## config.mk

```make
export PLATFORM = asap7
export DESIGN_NAME = stream_upsizer
export DESIGN_NICKNAME = d
export VERILOG_FILES = /design/src/rtl/stream_upsizer_pkg.sv /design/src/rtl/stream_upsizer.sv
export SDC_FILE = /design/constraint.sdc
export NUM_CORES = 1
export LEC_CHECK = 0
export ABC_AREA = 1
export BUFFER_PORTS_ARGS = -buffer_cell BUFx2_ASAP7_75t_R
export CELL_PAD_IN_SITES_DETAIL_PLACEMENT = 1
export CELL_PAD_IN_SITES_GLOBAL_PLACEMENT = 1
export CORE_MARGIN = 2
export CORE_UTILIZATION = 39
export CORNER = TC
export CTS_CLUSTER_DIAMETER = 30
export DETAILED_ROUTE_END_ITERATION = 7
export GPL_TIMING_DRIVEN = 0
export PLACE_DENSITY = 0.78
export SYNTH_ARGS = -nofsm -noshare
export SYNTH_HDL_FRONTEND = slang
export SYNTH_SLANG_ARGS = --single-unit
```

## constraint.sdc

```tcl
# times in ps, capacitances in fF
create_clock -name clk -period 223 [get_ports clk]
set_clock_uncertainty 5 [all_clocks]
set_input_delay 66.9 -clock clk [delete_from_list [all_inputs] [get_ports clk]]
set_output_delay 66.9 -clock clk [all_outputs]
set_load 1 [all_outputs]
```

## src/rtl/stream_upsizer_pkg.sv

```systemverilog
// Width helpers shared by the stream width converters.
package stream_upsizer_pkg;

    // Bits needed to hold a lane count of 0..scale.
    function automatic int count_width(input int scale);
        return $clog2(scale + 1);
    endfunction

    // Bits needed for a lane index of 0..scale-1, never less than one.
    function automatic int index_width(input int scale);
        return (scale > 2) ? $clog2(scale) : 1;
    endfunction

endpackage

```

## src/rtl/stream_upsizer.sv

```systemverilog
// Packs DW_IN-bit beats into DW_IN*SCALE-bit words, beat 0 in the low lane;
// s_last_i flushes a partial word early with its lane count.
module stream_upsizer
    import stream_upsizer_pkg::*;
#(
    parameter int DW_IN = 8,
    parameter int SCALE = 4
) (
    input  logic                          clk,
    input  logic                          rst,
    input  logic [DW_IN-1:0]              s_data_i,
    input  logic                          s_valid_i,
    input  logic                          s_last_i,
    output logic                          s_ready_o,
    output logic [DW_IN*SCALE-1:0]        m_data_o,
    output logic [count_width(SCALE)-1:0] m_count_o,
    output logic                          m_last_o,
    output logic                          m_valid_o,
    input  logic                          m_ready_i
);

    localparam int IDX_W = index_width(SCALE);
    localparam int CNT_W = count_width(SCALE);

    logic [SCALE-1:0][DW_IN-1:0] data_q;
    logic [IDX_W-1:0]            idx;
    logic                        full;
    logic [CNT_W-1:0]            count_q;
    logic                        last_q;
    logic                        rst_r;
    logic                        wr;
    logic                        rd;
    logic                        done;

    assign s_ready_o = !rst_r && (!full || m_ready_i);
    assign wr        = s_valid_i && s_ready_o;
    assign rd        = full && m_ready_i;
    assign done      = wr && (idx == IDX_W'(SCALE - 1) || s_last_i);

    assign m_data_o  = data_q;
    assign m_count_o = count_q;
    assign m_last_o  = last_q;
    assign m_valid_o = full;

    always_ff @(posedge clk) begin
        if (rst) begin
            data_q  <= '0;
            idx     <= '0;
            full    <= 1'b0;
            count_q <= '0;
            last_q  <= 1'b0;
            rst_r   <= 1'b1;
        end else begin
            rst_r <= 1'b0;
            if (wr) begin
                // Lane 0 starts a fresh word, so stale lanes are zeroed here.
                for (int k = 0; k < SCALE; k++) begin
                    if (IDX_W'(k) == idx)
                        data_q[k] <= s_data_i;
                    else if (idx == '0)
                        data_q[k] <= '0;
                end
            end
            if (done) begin
                full    <= 1'b1;
                count_q <= CNT_W'(idx) + CNT_W'(1);
                last_q  <= s_last_i;
                idx     <= '0;
            end else begin
                if (wr)
                    idx <= idx + IDX_W'(1);
                if (rd)
                    full <= 1'b0;
            end
        end
    end

endmodule
```

# --- Word level (Yosys, flattened, before mapping) ---
# Cells that the tools add are included.
word_totals:
  regBits: 40
  out_inout_bits: 38
op_classes:
  eq_ne: 4
  muxes: 7
  addsub: 2
  n_reduce_logical: 18
ops:
  columns: ["operator", "count"]
  rows:
  - ["$mux W8", 4]
  - ["$reduce_and A2 Y1", 4]
  - ["$reduce_bool A2 Y1", 4]
  - ["$eq A2 B2 Y1 const A", 2]
  - ["$logic_and A1 B1 Y1", 4]
  - ["$add A2 B1 Y3 const B", 1]
  - ["$mux W1", 3]
  - ["$add A2 B1 Y2 const B", 1]
  - ["$eq A1 B2 Y1 const A", 1]
  - ["$eq A2 B2 Y1 const B", 1]
  - ["$logic_not A1 Y1", 2]
  - ["$logic_not A2 Y1", 1]
  - ["$logic_or A1 B1 Y1", 2]
  - ["$reduce_or A2 Y1", 1]

# --- Longest topological paths before layout ---
# Gate-level depths: netlist (run 1).
logic_depth:
  depth_word: 6
  ltp_mapped: 7
  ltp_nobuf: 6

# --- Least setup slack after synthesis (run 1) ---
# No wires, ideal clock.
synth_path:
  path_type: "flip-flop to flip-flop"
  startpoint: "reg full, in the netlist m_valid_o"
  endpoint: "reg idx[0]"
  stages_incl_launch_ff: 7
  path_slack_ps: 2.6
  path_buffers: 1
  required_ps: 197.5
  arrival_time_ps: 194.9
  path_cell_list: "DFFHQNx1 > OAI21x1 > NOR2x2 > BUFx6f > NAND2x2 > NAND2x2 > NOR2x2"
synth_between:
  elab_chain_len: 6
synth_lines:
  columns: ["element", "line_no", "text"]
  rows:
  - ["from (decl)", "stream_upsizer.sv:27", "logic full;"]
  - ["from (signal assigned)", "stream_upsizer.sv:49", "full <= 1'b0;"]
  - ["from (signal assigned)", "stream_upsizer.sv:65", "full <= 1'b1;"]
  - ["from (signal assigned)", "stream_upsizer.sv:73", "full <= 1'b0;"]
  - ["$logic_not A1 Y1 (*)", "stream_upsizer.sv:35", "assign s_ready_o = !rst_r && (!full || m_ready_i);"]
  - ["$logic_or A1 B1 Y1 (*)", "stream_upsizer.sv:35", null]
  - ["$logic_and A1 B1 Y1 (*)", "stream_upsizer.sv:35", null]
  - ["$logic_and A1 B1 Y1 (*)", "stream_upsizer.sv:36", "assign wr = s_valid_i && s_ready_o;"]
  - ["$logic_and A1 B1 Y1", "stream_upsizer.sv:38", "assign done = wr && (idx == IDX_W'(SCALE - 1) || s_last_i);"]
  - ["$reduce_or A2 Y1 (no source line)", null, null]
  - ["to (signal assigned)", "stream_upsizer.sv:71", "idx <= idx + IDX_W'(1);"]
  - ["to (decl)", "stream_upsizer.sv:26", "logic [IDX_W-1:0] idx;"]
# Mark *: on every way between the ends. The rest lies on a longest branch, timed or not.
# A chain may end at the register's enable or synchronous reset.

# --- Worst setup path after layout (run 1) ---
layout_path:
  startpoint: "reg full, in the netlist m_valid_o"
  endpoint: "out s_ready_o"
layout_between:
  elab_chain_len: 3
layout_lines:
  columns: ["element", "line_no", "text"]
  rows:
  - ["$logic_not A1 Y1", "stream_upsizer.sv:35", null]
  - ["$logic_or A1 B1 Y1", "stream_upsizer.sv:35", null]
  - ["$logic_and A1 B1 Y1", "stream_upsizer.sv:35", null]
  - ["to (decl)", "stream_upsizer.sv:14", "output logic s_ready_o,"]
# No other way between the ends.

==> impl_metrics.py, run 1 <==
metrics = {
    "sta": {
        "final_critical_path_setup_slack_ps": -19.2,
        "endpoints_failing_setup": 35,
        "worst_margin_slew_ps": 128,
        "final_period_minus_worst_setup_slack_ps": 242,
        "report.final.hold_viol_count": 0,
        "fmax_ghz": 4.13,
        "grt_setup_unrepaired": "true",
        "maxSlewHeadroom_pct": 60.1,
        "finalCritPeriodShare_pct": 109,
        "maxSlewViolCount": 0,
    },
    "power": {
        "power.ir.vdd_worst_uv": 3150,
        "leakage_uw": 0.0438,
        "cellPowerDensity_mw_per_mm2": 9660,
    },
    "routing": {
        "postRouteWirelength_um": 777,
        "m4_wirelength_um": 66,
        "route.detailed.vias_per_inst": 5.76,
        "m3RoutedLength_um": 401,
        "post-route-drc-count": 0,
        "drt_first_pass_iters": 3,
        "postRouteAntennaNets": 0,
        "top_signal_layer_used": "M5",
        "wl_per_cell_um": 2.01,
        "dr_total_vias": 2224,
        "initialDrtViolationCount": 26,
        "detail_route.wirelength.m2_um": 278,
    },
    "synth": {
        "fraction_of_the_yosys_area_taken_by_sequential_cells_pct": 37.1,
        "yosys_warnings": 1,
        "syn_nets": 243,
        "synthesis.area_sq_um": 31.4,
        "syn-instance-count": 230,
        "postSynthAreaPerCell_sq_um": 0.137,
        "yosys_most_used_dff": "DFFHQNx1_ASAP7_75t_R",
        "synth_async_sr_flop_share_pct": 0,
        "synth.distinct_cells": 19,
        "ys_ff_latch": 40,
    },
    "floorplan": {
        "placement_rows": 32,
        "floorplan.io_pins": 51,
        "die_w_um": 13.0,
        "die_h_um": 13.0,
        "initial_core_util_pct": 40.8,
        "floorplan.core_area_sq_um": 77.0,
        "die_area_sq_um": 168,
    },
    "clock_network": {
        "postCtsHoldBufs": 0,
        "cts.clk_slew.worst_paths_ps": 33,
        "clockBufferDepth": 2,
        "cts_buffers": 5,
        "cts_tree": "built",
        "clock_insertion_delay_at_the_later_pin_of_the_skew_report_ps": 52,
        "tritoncts_num_sinks": 40,
        "clk_root_buffer_cell": "BUFx2_ASAP7_75t_R",
        "number_of_levels_in_the_clock_h_tree": 2,
    },
    "placed_design": {
        "port_buffers": 49,
        "placed_cell_area_sq_um": 36.9,
        "dp_hpwl_um": 514,
        "gp_congestion": 0.525,
        "placement.setup.worst_slack_ps": -24.8,
    },
    "worst_setup_path": {
        "startpoint_type": "flip-flop",
        "cpPeakStageDelay_ps": 70,
        "critical_path.cell_chain": "INVx4 -> AOI21x1 -> BUFx3",
        "cp-end-kind": "output pin",
        "slack_of_the_worst_reg_to_reg_path_ps": -13,
        "worst-setup-path-type": "reg2out",
        "worst-endpoint-arrival_ps": 170,
        "critical_path_required_ps": 151,
        "worstPathMaxFanout": 3,
        "critical-path-slowest-cell": "DFFHQNx1_ASAP7_75t_R",
    },
    "cells_and_area": {
        "multi_input_comb_area_sq_um": 17.9,
        "antenna-diode-count": 0,
        "register_area_sq_um": 11.7,
        "leading_cell_type_in_the_layout_fill_and_taps_excluded": "BUFx3_ASAP7_75t_R",
        "most_used_cells_in_the_layout_excluding_fill_and_tap_cells": "BUFx3_ASAP7_75t_R, BUFx2_ASAP7_75t_R, DFFHQNx1_ASAP7_75t_R",
        "fraction_of_layout_cells_with_a_size_suffix_above_1_pct": 53.1,
        "final_cell_area_sq_um": 44.2,
        "syn2layout_area_growth_pct": 40.6,
        "fillerInstances": 535,
        "final_nets": 337,
    },
    "hold_path": {
        "hp-class": "in2reg",
    },
    "grt": {
        "grtUsageTotal_pct": 4.94,
        "grt_max_degree": 11,
        "overflow": 0,
        "wire_length_of_the_first_global_routing_pass_um": 1050,
        "first_global_vias": 2063,
    },
    "outcome": {
        "outcome": "finished with violations",
        "failed_checks": "setup timing",
    },
    "job": {
        "drv.max_cap_violation_count": 0,
    },
}
## area by class of cell
cell class,count,share of cell area [%]
Clock buffer,5,0.825
Tap cell,64,4.22
Sequential cell,40,26.4
Inverter,46,5.97
Multi-Input combinational cell,130,40.5
Buffer,14,4.09
Timing Repair Buffer,87,18.0
## Yosys cell counts, types with 4 or more instances
library cell / number / area [sq um]
NOR2x2_ASAP7_75t_R: 5 / 0.729
NOR2x1_ASAP7_75t_R: 19 / 1.66
NAND2x2_ASAP7_75t_R: 4 / 0.583
INVx2_ASAP7_75t_R: 10 / 0.583
DFFHQNx1_ASAP7_75t_R: 40 / 11.7
NAND3x1_ASAP7_75t_R: 26 / 4.17
BUFx2_ASAP7_75t_R: 5 / 0.365
NAND2x1_ASAP7_75t_R: 4 / 0.350
AOI21x1_ASAP7_75t_R: 30 / 3.50
INVx1_ASAP7_75t_R: 33 / 1.44
OAI21x1_ASAP7_75t_R: 39 / 4.55
BUFx3_ASAP7_75t_R: 4 / 0.350
## metal layers
metal	up-vias	global-route usage (%)
M7	-	0
M6	0	0
M5	0	1.90
M4	32	2.55
M3	82	9.55
M2	1212	10.2
M1	898	-
## path summary, 6_finish.rpt
check	start	end	depth (start not counted)
hold / removal	rst	rst_r	1
setup / recovery	m_valid_o	s_ready_o	3
setup reg to reg	m_valid_o	m_data_o[15]	7
hold reg to reg	m_data_o[8]	m_data_o[8]	3
## what timing repair did
action                     in CTS  in global routing
pin swaps                       4                 26
gates cloned                    0                  3
setup buffers                   8                 28
gates resized for setup         4                 70
hold endpoints to repair        0                  0
setup endpoints to repair      10                 75
## cell families after synthesis
logic type,synth area share (%)
compound gates,25.6
simple gates,24.6
buf+inv,12.2
flops,37.1
xor+xnor,0.510
## flip-flops by register name (all words and copies together) (netlist names)
signal / flops
idx: 2
rst_r: 1
m_data_o: 32
m_count_o: 3
m_valid_o: 1
m_last_o: 1
## through the flow
| step | hold WS (ps) | util [%] | instances | setup TNS, ps | power (uW) |
|---|---|---|---|---|---|
| 4_1_cts | 6.41 | 49.7 | 356 | -29.5 | 404 |
| 5_1_grt | 3.72 | 57.4 | 386 | -504 | 441 |
| 6_report | 8.50 | 57.4 | 386 | -187 | 427 |
| 3_5_place_dp | 57.9 | 47.9 | 343 | -457 | 319 |
| 3_3_place_gp | 57.3 | 47.9 | 343 | -435 | 318 |
| 2_1_floorplan | 51.3 | - | 230 | 0 | 296 |
## worst max-delay path, delay by kind of cell, from the launching register on
| family | cells | cell delay (ps) |
|---|---|---|
| flip-flops | 1 | 70 |
| buffers and inverters | 2 | 32 |
| AO/OA/AOI/OAI | 1 | 15 |
## power by group
part | internal (uW) | leakage, uW | switching [uW] | total, uW
sequential | 220 | 0.00883 | 3.36 | 223
clock | 23.3 | 0.000341 | 64.9 | 88.2
combinational | 44.9 | 0.0346 | 70.6 | 116
total | 288 | 0.0438 | 139 | 427
(Power assumes the default switching activity.)
==> inputs of run 2 (changes only) <==
--- a/config.mk
+++ b/config.mk
@@ -16,6 +16,7 @@
 export DETAILED_ROUTE_END_ITERATION = 7
 export GPL_TIMING_DRIVEN = 0
 export PLACE_DENSITY = 0.78
+export REMOVE_ABC_BUFFERS = 1
 export SYNTH_ARGS = -nofsm -noshare
 export SYNTH_HDL_FRONTEND = slang
 export SYNTH_SLANG_ARGS = --single-unit
==> impl_metrics.py, run 2 (synthesis gave the netlist of run 1 again) <==
metrics = {
    "placed_design": {
        "port_buffers": 50,
        "numPlacedInstances": 330,
        "gp_congestion": 0.522,
        "dp_hpwl_um": 465,
        "placed_cell_area_sq_um": 35.4,
    },
    "grt": {
        "global_route.usage.m4_pct": 2.64,
        "global_route.peak_usage_layer": "M2",
        "grtUsageTotal_pct": 5.22,
        "first_global_vias": 2146,
        "overflow": 0,
        "grt_max_degree": 32,
        "grt_util_m3_pct": 10.2,
        "wire_length_of_the_first_global_routing_pass_um": 1110,
        "globalRoutem2Util_pct": 11.0,
    },
    "clock_network": {
        "cts.clk_slew.worst_paths_ps": 37,
        "clockBufferDepth": 2,
        "number_of_levels_in_the_clock_h_tree": 2,
        "cts_tree": "built",
        "tritoncts_num_sinks": 40,
        "cts_buffers": 5,
        "clock_insertion_delay_at_the_later_pin_of_the_skew_report_ps": 55,
        "postCtsHoldBufs": 0,
        "clk_root_buffer_cell": "BUFx2_ASAP7_75t_R",
    },
    "floorplan": {
        "initial_core_util_pct": 40.8,
        "die_h_um": 13.0,
        "die_area_sq_um": 168,
        "die_w_um": 13.0,
        "floorplan.core_area_sq_um": 77.0,
        "placement_rows": 32,
        "floorplan.io_pins": 51,
    },
    "cells_and_area": {
        "final_cell_area_sq_um": 41.8,
        "leading_cell_type_in_the_layout_fill_and_taps_excluded": "BUFx3_ASAP7_75t_R",
        "syn2layout_area_growth_pct": 32.9,
        "fraction_of_layout_cells_with_a_size_suffix_above_1_pct": 45.5,
        "largest_register_ff_count": 32,
        "fin_cells": 387,
        "most_used_cells_in_the_layout_excluding_fill_and_tap_cells": "BUFx3_ASAP7_75t_R, OAI21x1_ASAP7_75t_R, DFFHQNx1_ASAP7_75t_R",
        "antenna-diode-count": 0,
        "final_nets": 335,
    },
    "routing": {
        "post-route-drc-count": 0,
        "route.detailed.vias_per_inst": 5.83,
        "initialDrtViolationCount": 50,
        "postRouteAntennaNets": 0,
        "postRouteWirelength_um": 730,
        "wl_per_cell_um": 1.89,
        "dr_total_vias": 2257,
        "drt_first_pass_iters": 2,
    },
    "worst_setup_path": {
        "worst-endpoint-arrival_ps": 178,
        "worstPathMaxFanout": 2,
        "critical_path_required_ps": 151,
        "worst-setup-path-type": "reg2out",
        "startpoint_type": "flip-flop",
        "cp-end-kind": "output pin",
    },
    "power": {
        "power.ir.vdd_worst_uv": 2950,
        "leakage_uw": 0.0420,
        "cellPowerDensity_mw_per_mm2": 11000,
    },
    "sta": {
        "maxSlewHeadroom_pct": 38.1,
        "grt_setup_unrepaired": "true",
        "finalCritPeriodShare_pct": 112,
        "report.final.hold_viol_count": 0,
        "final_critical_path_setup_slack_ps": -26.9,
        "worst_margin_slew_ps": 198,
        "fmax_ghz": 4.00,
        "final_period_minus_worst_setup_slack_ps": 250,
        "endpoints_failing_setup": 41,
        "maxSlewViolCount": 0,
    },
    "job": {
        "drv.max_cap_violation_count": 0,
    },
    "hold_path": {
        "hp-class": "in2reg",
    },
    "outcome": {
        "outcome": "finished with violations",
        "failed_checks": "setup timing",
    },
}
## run 2: cell count changes in the layout (fill, tap and decap cells not counted), moves of 6 or more
cell / delta
INVx2_ASAP7_75t_R: -13
BUFx2_ASAP7_75t_R: -16
BUFx3_ASAP7_75t_R: +22
NAND3x1_ASAP7_75t_R: +12
BUFx12f_ASAP7_75t_R: -6
INVx1_ASAP7_75t_R: +12
NAND3x2_ASAP7_75t_R: -12
## run 2: final timing paths
kind	end	from	depth (start not counted)	slack, ps
setup / recovery	s_ready_o	rst_r	3	-27
setup reg to reg	m_data_o[19]	m_valid_o	5	-27
hold / removal	m_data_o[7]	s_data_i[7]	3	37
hold reg to reg	m_data_o[24]	m_data_o[24]	3	57
## run 2: per-stage QoR
step                      TNS (ps)  setup slack (ps)  hold WS, ps  total power [uW]  utilization (%)
final                         -718             -26.9         36.9               462             54.3
after global routing         -1137             -36.0         34.6               474             54.3
after CTS                     -719             -27.9         35.3               454             50.8
after detailed placement     -3044              -126         57.8               311             46.0
after global placement       -3006              -125         57.3               311             46.0
after floorplan              -1509             -80.4         51.3               284                -
## run 2: worst max-delay path: stages, from the launching register on
cell	delay, ps
DFFHQNx1_ASAP7_75t_R	65
INVx1_ASAP7_75t_R	15
AOI21x1_ASAP7_75t_R	22
BUFx3_ASAP7_75t_R	23
## run 2: final cells by class
class / count / area [sq um]
fill: 549 / 35.2
multi-input combinational: 131 / 16.3
sequential: 40 / 11.7
timing repair buffer: 98 / 8.57
inverter: 46 / 2.48
tap: 64 / 1.87
clock buffer: 8 / 0.889
## run 2: per-layer routing
layer	share of wire [%]	routed length [um]	vias to the layer above
M1	-	-	909
M2	35	259	1218
M3	50	364	99
M4	10	74	31
M5	4.2	31	0
M6	0	0	0
M7	0	0	-
## run 2: repair_timing
action | 4_1_cts | 5_1_grt
gates resized for setup | 15 | 33
endpoints found under the setup margin | 53 | 77
hold endpoints to repair | 0 | 0
gates cloned | 1 | 0
setup buffers | 23 | 25
pin swaps | 5 | 4
## run 2: power breakdown
group          total [uW]  leakage (uW)  switching, uW  internal [uW]
clock network         141       0.00109           72.5           68.4
logic                96.2        0.0320           61.3           34.8
registers             224       0.00894           4.54            220
==> inputs of run 3 (changes only) <==
--- a/config.mk
+++ b/config.mk
@@ -20,3 +20,4 @@
 export SYNTH_ARGS = -nofsm -noshare
 export SYNTH_HDL_FRONTEND = slang
 export SYNTH_SLANG_ARGS = --single-unit
+export TNS_END_PERCENT = 20
==> impl_metrics.py, run 3 (synthesis gave the netlist of run 1 again) <==
metrics = {
    "placed_design": {
        "placement.setup.worst_slack_ps": -126,
        "dp_hpwl_um": 465,
        "gp_congestion": 0.522,
        "port_buffers": 50,
    },
    "routing": {
        "dr_total_vias": 2060,
        "wl_per_cell_um": 1.93,
        "postRouteWirelength_um": 677,
        "top_signal_layer_used": "M5",
        "route.detailed.vias_per_inst": 5.89,
        "post-route-drc-count": 0,
        "m4_wirelength_um": 73,
        "postRouteAntennaNets": 0,
        "initialDrtViolationCount": 59,
        "drt_first_pass_iters": 3,
        "m3RoutedLength_um": 322,
        "detail_route.wirelength.m2_um": 250,
    },
    "worst_setup_path": {
        "critical_path_required_ps": 151,
        "critical_path.cell_chain": "INVx4 -> AOI21x1 -> BUFx3",
        "worst-endpoint-arrival_ps": 178,
        "ff2ff_path_depth": 5,
        "critical_path.reg2reg.startpoint": "m_valid_o",
        "worst_path_dominant_cell_family": "flip-flops",
        "cpPeakStageDelay_ps": 70,
        "cp-end-kind": "output pin",
        "critical-path-slowest-cell": "DFFHQNx1_ASAP7_75t_R",
        "worst-setup-path-type": "reg2out",
        "rr_endpoint": "m_data_o[19]",
        "critical_path.n_buffers_inverters": 2,
        "startpoint_type": "flip-flop",
        "worstPathMaxFanout": 2,
        "slack_of_the_worst_reg_to_reg_path_ps": -25,
    },
    "floorplan": {
        "die_area_sq_um": 168,
        "floorplan.io_pins": 51,
        "initial_core_util_pct": 40.8,
        "die_h_um": 13.0,
        "floorplan.core_area_sq_um": 77.0,
        "placement_rows": 32,
        "die_w_um": 13.0,
    },
    "power": {
        "leakage_uw": 0.0363,
        "part_of_the_total_power_dissipated_in_sequential_elements_pct": 49.7,
        "switching_power_share_of_the_total_pct": 30.1,
        "power.ir.vdd_worst_uv": 2960,
        "switchingPower_uw": 136,
        "cell_internal_pwr_uw": 316,
        "cellPowerDensity_mw_per_mm2": 11700,
        "share_comb_of_total_power_pct": 19.2,
        "clk_network_pwr_share_pct": 31.1,
    },
    "hold_path": {
        "hold_depth": 3,
        "hold_start": "s_data_i[4]",
        "hold_path_end": "m_data_o[4]",
        "hp-class": "in2reg",
    },
    "cells_and_area": {
        "most_used_cells_in_the_layout_excluding_fill_and_tap_cells": "BUFx3_ASAP7_75t_R, OAI21x1_ASAP7_75t_R, DFFHQNx1_ASAP7_75t_R",
        "fraction_of_layout_cells_with_a_size_suffix_above_1_pct": 43.0,
        "largest_register_ff_count": 32,
        "syn2layout_area_growth_pct": 23.3,
        "antenna-diode-count": 0,
        "leading_cell_type_in_the_layout_fill_and_taps_excluded": "BUFx3_ASAP7_75t_R",
        "final_nets": 298,
        "share_of_the_core_filled_with_cells_in_the_final_layout_pct": 50.3,
    },
    "clock_network": {
        "clk_root_buffer_cell": "BUFx2_ASAP7_75t_R",
        "cts_buffers": 5,
        "clockBufferDepth": 2,
        "clock_insertion_delay_at_the_later_pin_of_the_skew_report_ps": 55,
        "cts_tree": "built",
        "tritoncts_num_sinks": 40,
        "cts.clk_slew.worst_paths_ps": 37,
        "number_of_levels_in_the_clock_h_tree": 2,
    },
    "sta": {
        "report.final.hold_viol_count": 0,
        "grt_setup_unrepaired": "true",
        "maxSlewHeadroom_pct": 38.0,
        "final_critical_path_setup_slack_ps": -26.8,
        "endpoints_failing_setup": 41,
        "maxSlewViolCount": 0,
        "finalCritPeriodShare_pct": 112,
        "fmax_ghz": 4.00,
        "worst_margin_slew_ps": 198,
        "final_period_minus_worst_setup_slack_ps": 250,
    },
    "grt": {
        "overflow": 0,
        "first_global_vias": 2104,
        "grt_max_degree": 32,
        "grtUsageTotal_pct": 5.08,
        "wire_length_of_the_first_global_routing_pass_um": 1080,
    },
    "job": {
        "drv.max_cap_violation_count": 0,
    },
    "outcome": {
        "outcome": "finished with violations",
        "failed_checks": "setup timing",
    },
}
[run 3: changes by cell type in the layout (fill, tap and decap cells not counted), sizes merged]
| cell | delta |
|---|---|
| BUF | -37 |
[run 3: worst max-delay path by stage]
stage                    from           end  slack (ps)  depth (start not counted)
global route        m_valid_o  m_data_o[23]         -37                          5
global placement    m_ready_i   m_data_o[1]        -125                          6
detailed placement  m_ready_i   m_data_o[2]        -126                          6
floorplan           m_valid_o   m_data_o[0]         -80                          5
finish              m_valid_o     s_ready_o         -27                          3
CTS                 m_valid_o     s_ready_o         -28                          3
[run 3: worst reg2reg max path, stage delays in order (launching register included)]
cell	delay (ps)
DFFHQNx1_ASAP7_75t_R	70
INVx4_ASAP7_75t_R	12
AOI21x1_ASAP7_75t_R	16
NAND2x2_ASAP7_75t_R	72
OAI21x1_ASAP7_75t_R	42
AOI21x1_ASAP7_75t_R	16
[run 3: repair_timing]
action                                  4_1_cts  5_1_grt
endpoints found under the setup margin       53       77
pin swaps                                     5        5
gates cloned                                  1        0
setup buffers                                11        0
hold buffers                                  0        0
gates resized for setup                      27       44
[run 3: stage by stage]
step,std cells,TNS (ps),power [uW],hold slack [ps],instance area (sq um)
after global placement,330,-3006,311,57.3,35.4
after floorplan,216,-1509,284,51.3,29.9
after CTS,350,-721,452,36.4,38.1
final,350,-794,452,37.5,38.8
after detailed placement,330,-3044,311,57.8,35.4
after global routing,350,-1241,465,34.9,38.8
[run 3: power groups by stage]
stage / combinational [uW] / sequential, uW / clock (uW)
floorplan: 50.2 / 234 / 0
global placement: 76.1 / 234 / 0
detailed placement: 76.2 / 235 / 0
CTS: 85.6 / 224 / 142
global route: 91.6 / 225 / 148
finish: 86.7 / 225 / 141
[run 3: area by class of cell]
type | count | area [sq um]
Clock buffer | 8 | 0.889
Fill cell | 527 | 38.2
Sequential cell | 40 | 11.7
Multi-Input combinational cell | 131 | 16.3
Tap cell | 64 | 1.87
Inverter | 46 | 2.67
Timing Repair Buffer | 61 | 5.35
[run 3: routing by layer]
metal | global-route usage (%) | vias up
M1 | - | 835
M2 | 10.7 | 1099
M3 | 9.97 | 94
M4 | 2.43 | 32
M5 | 1.78 | 0
M6 | 0 | 0
M7 | 0 | -
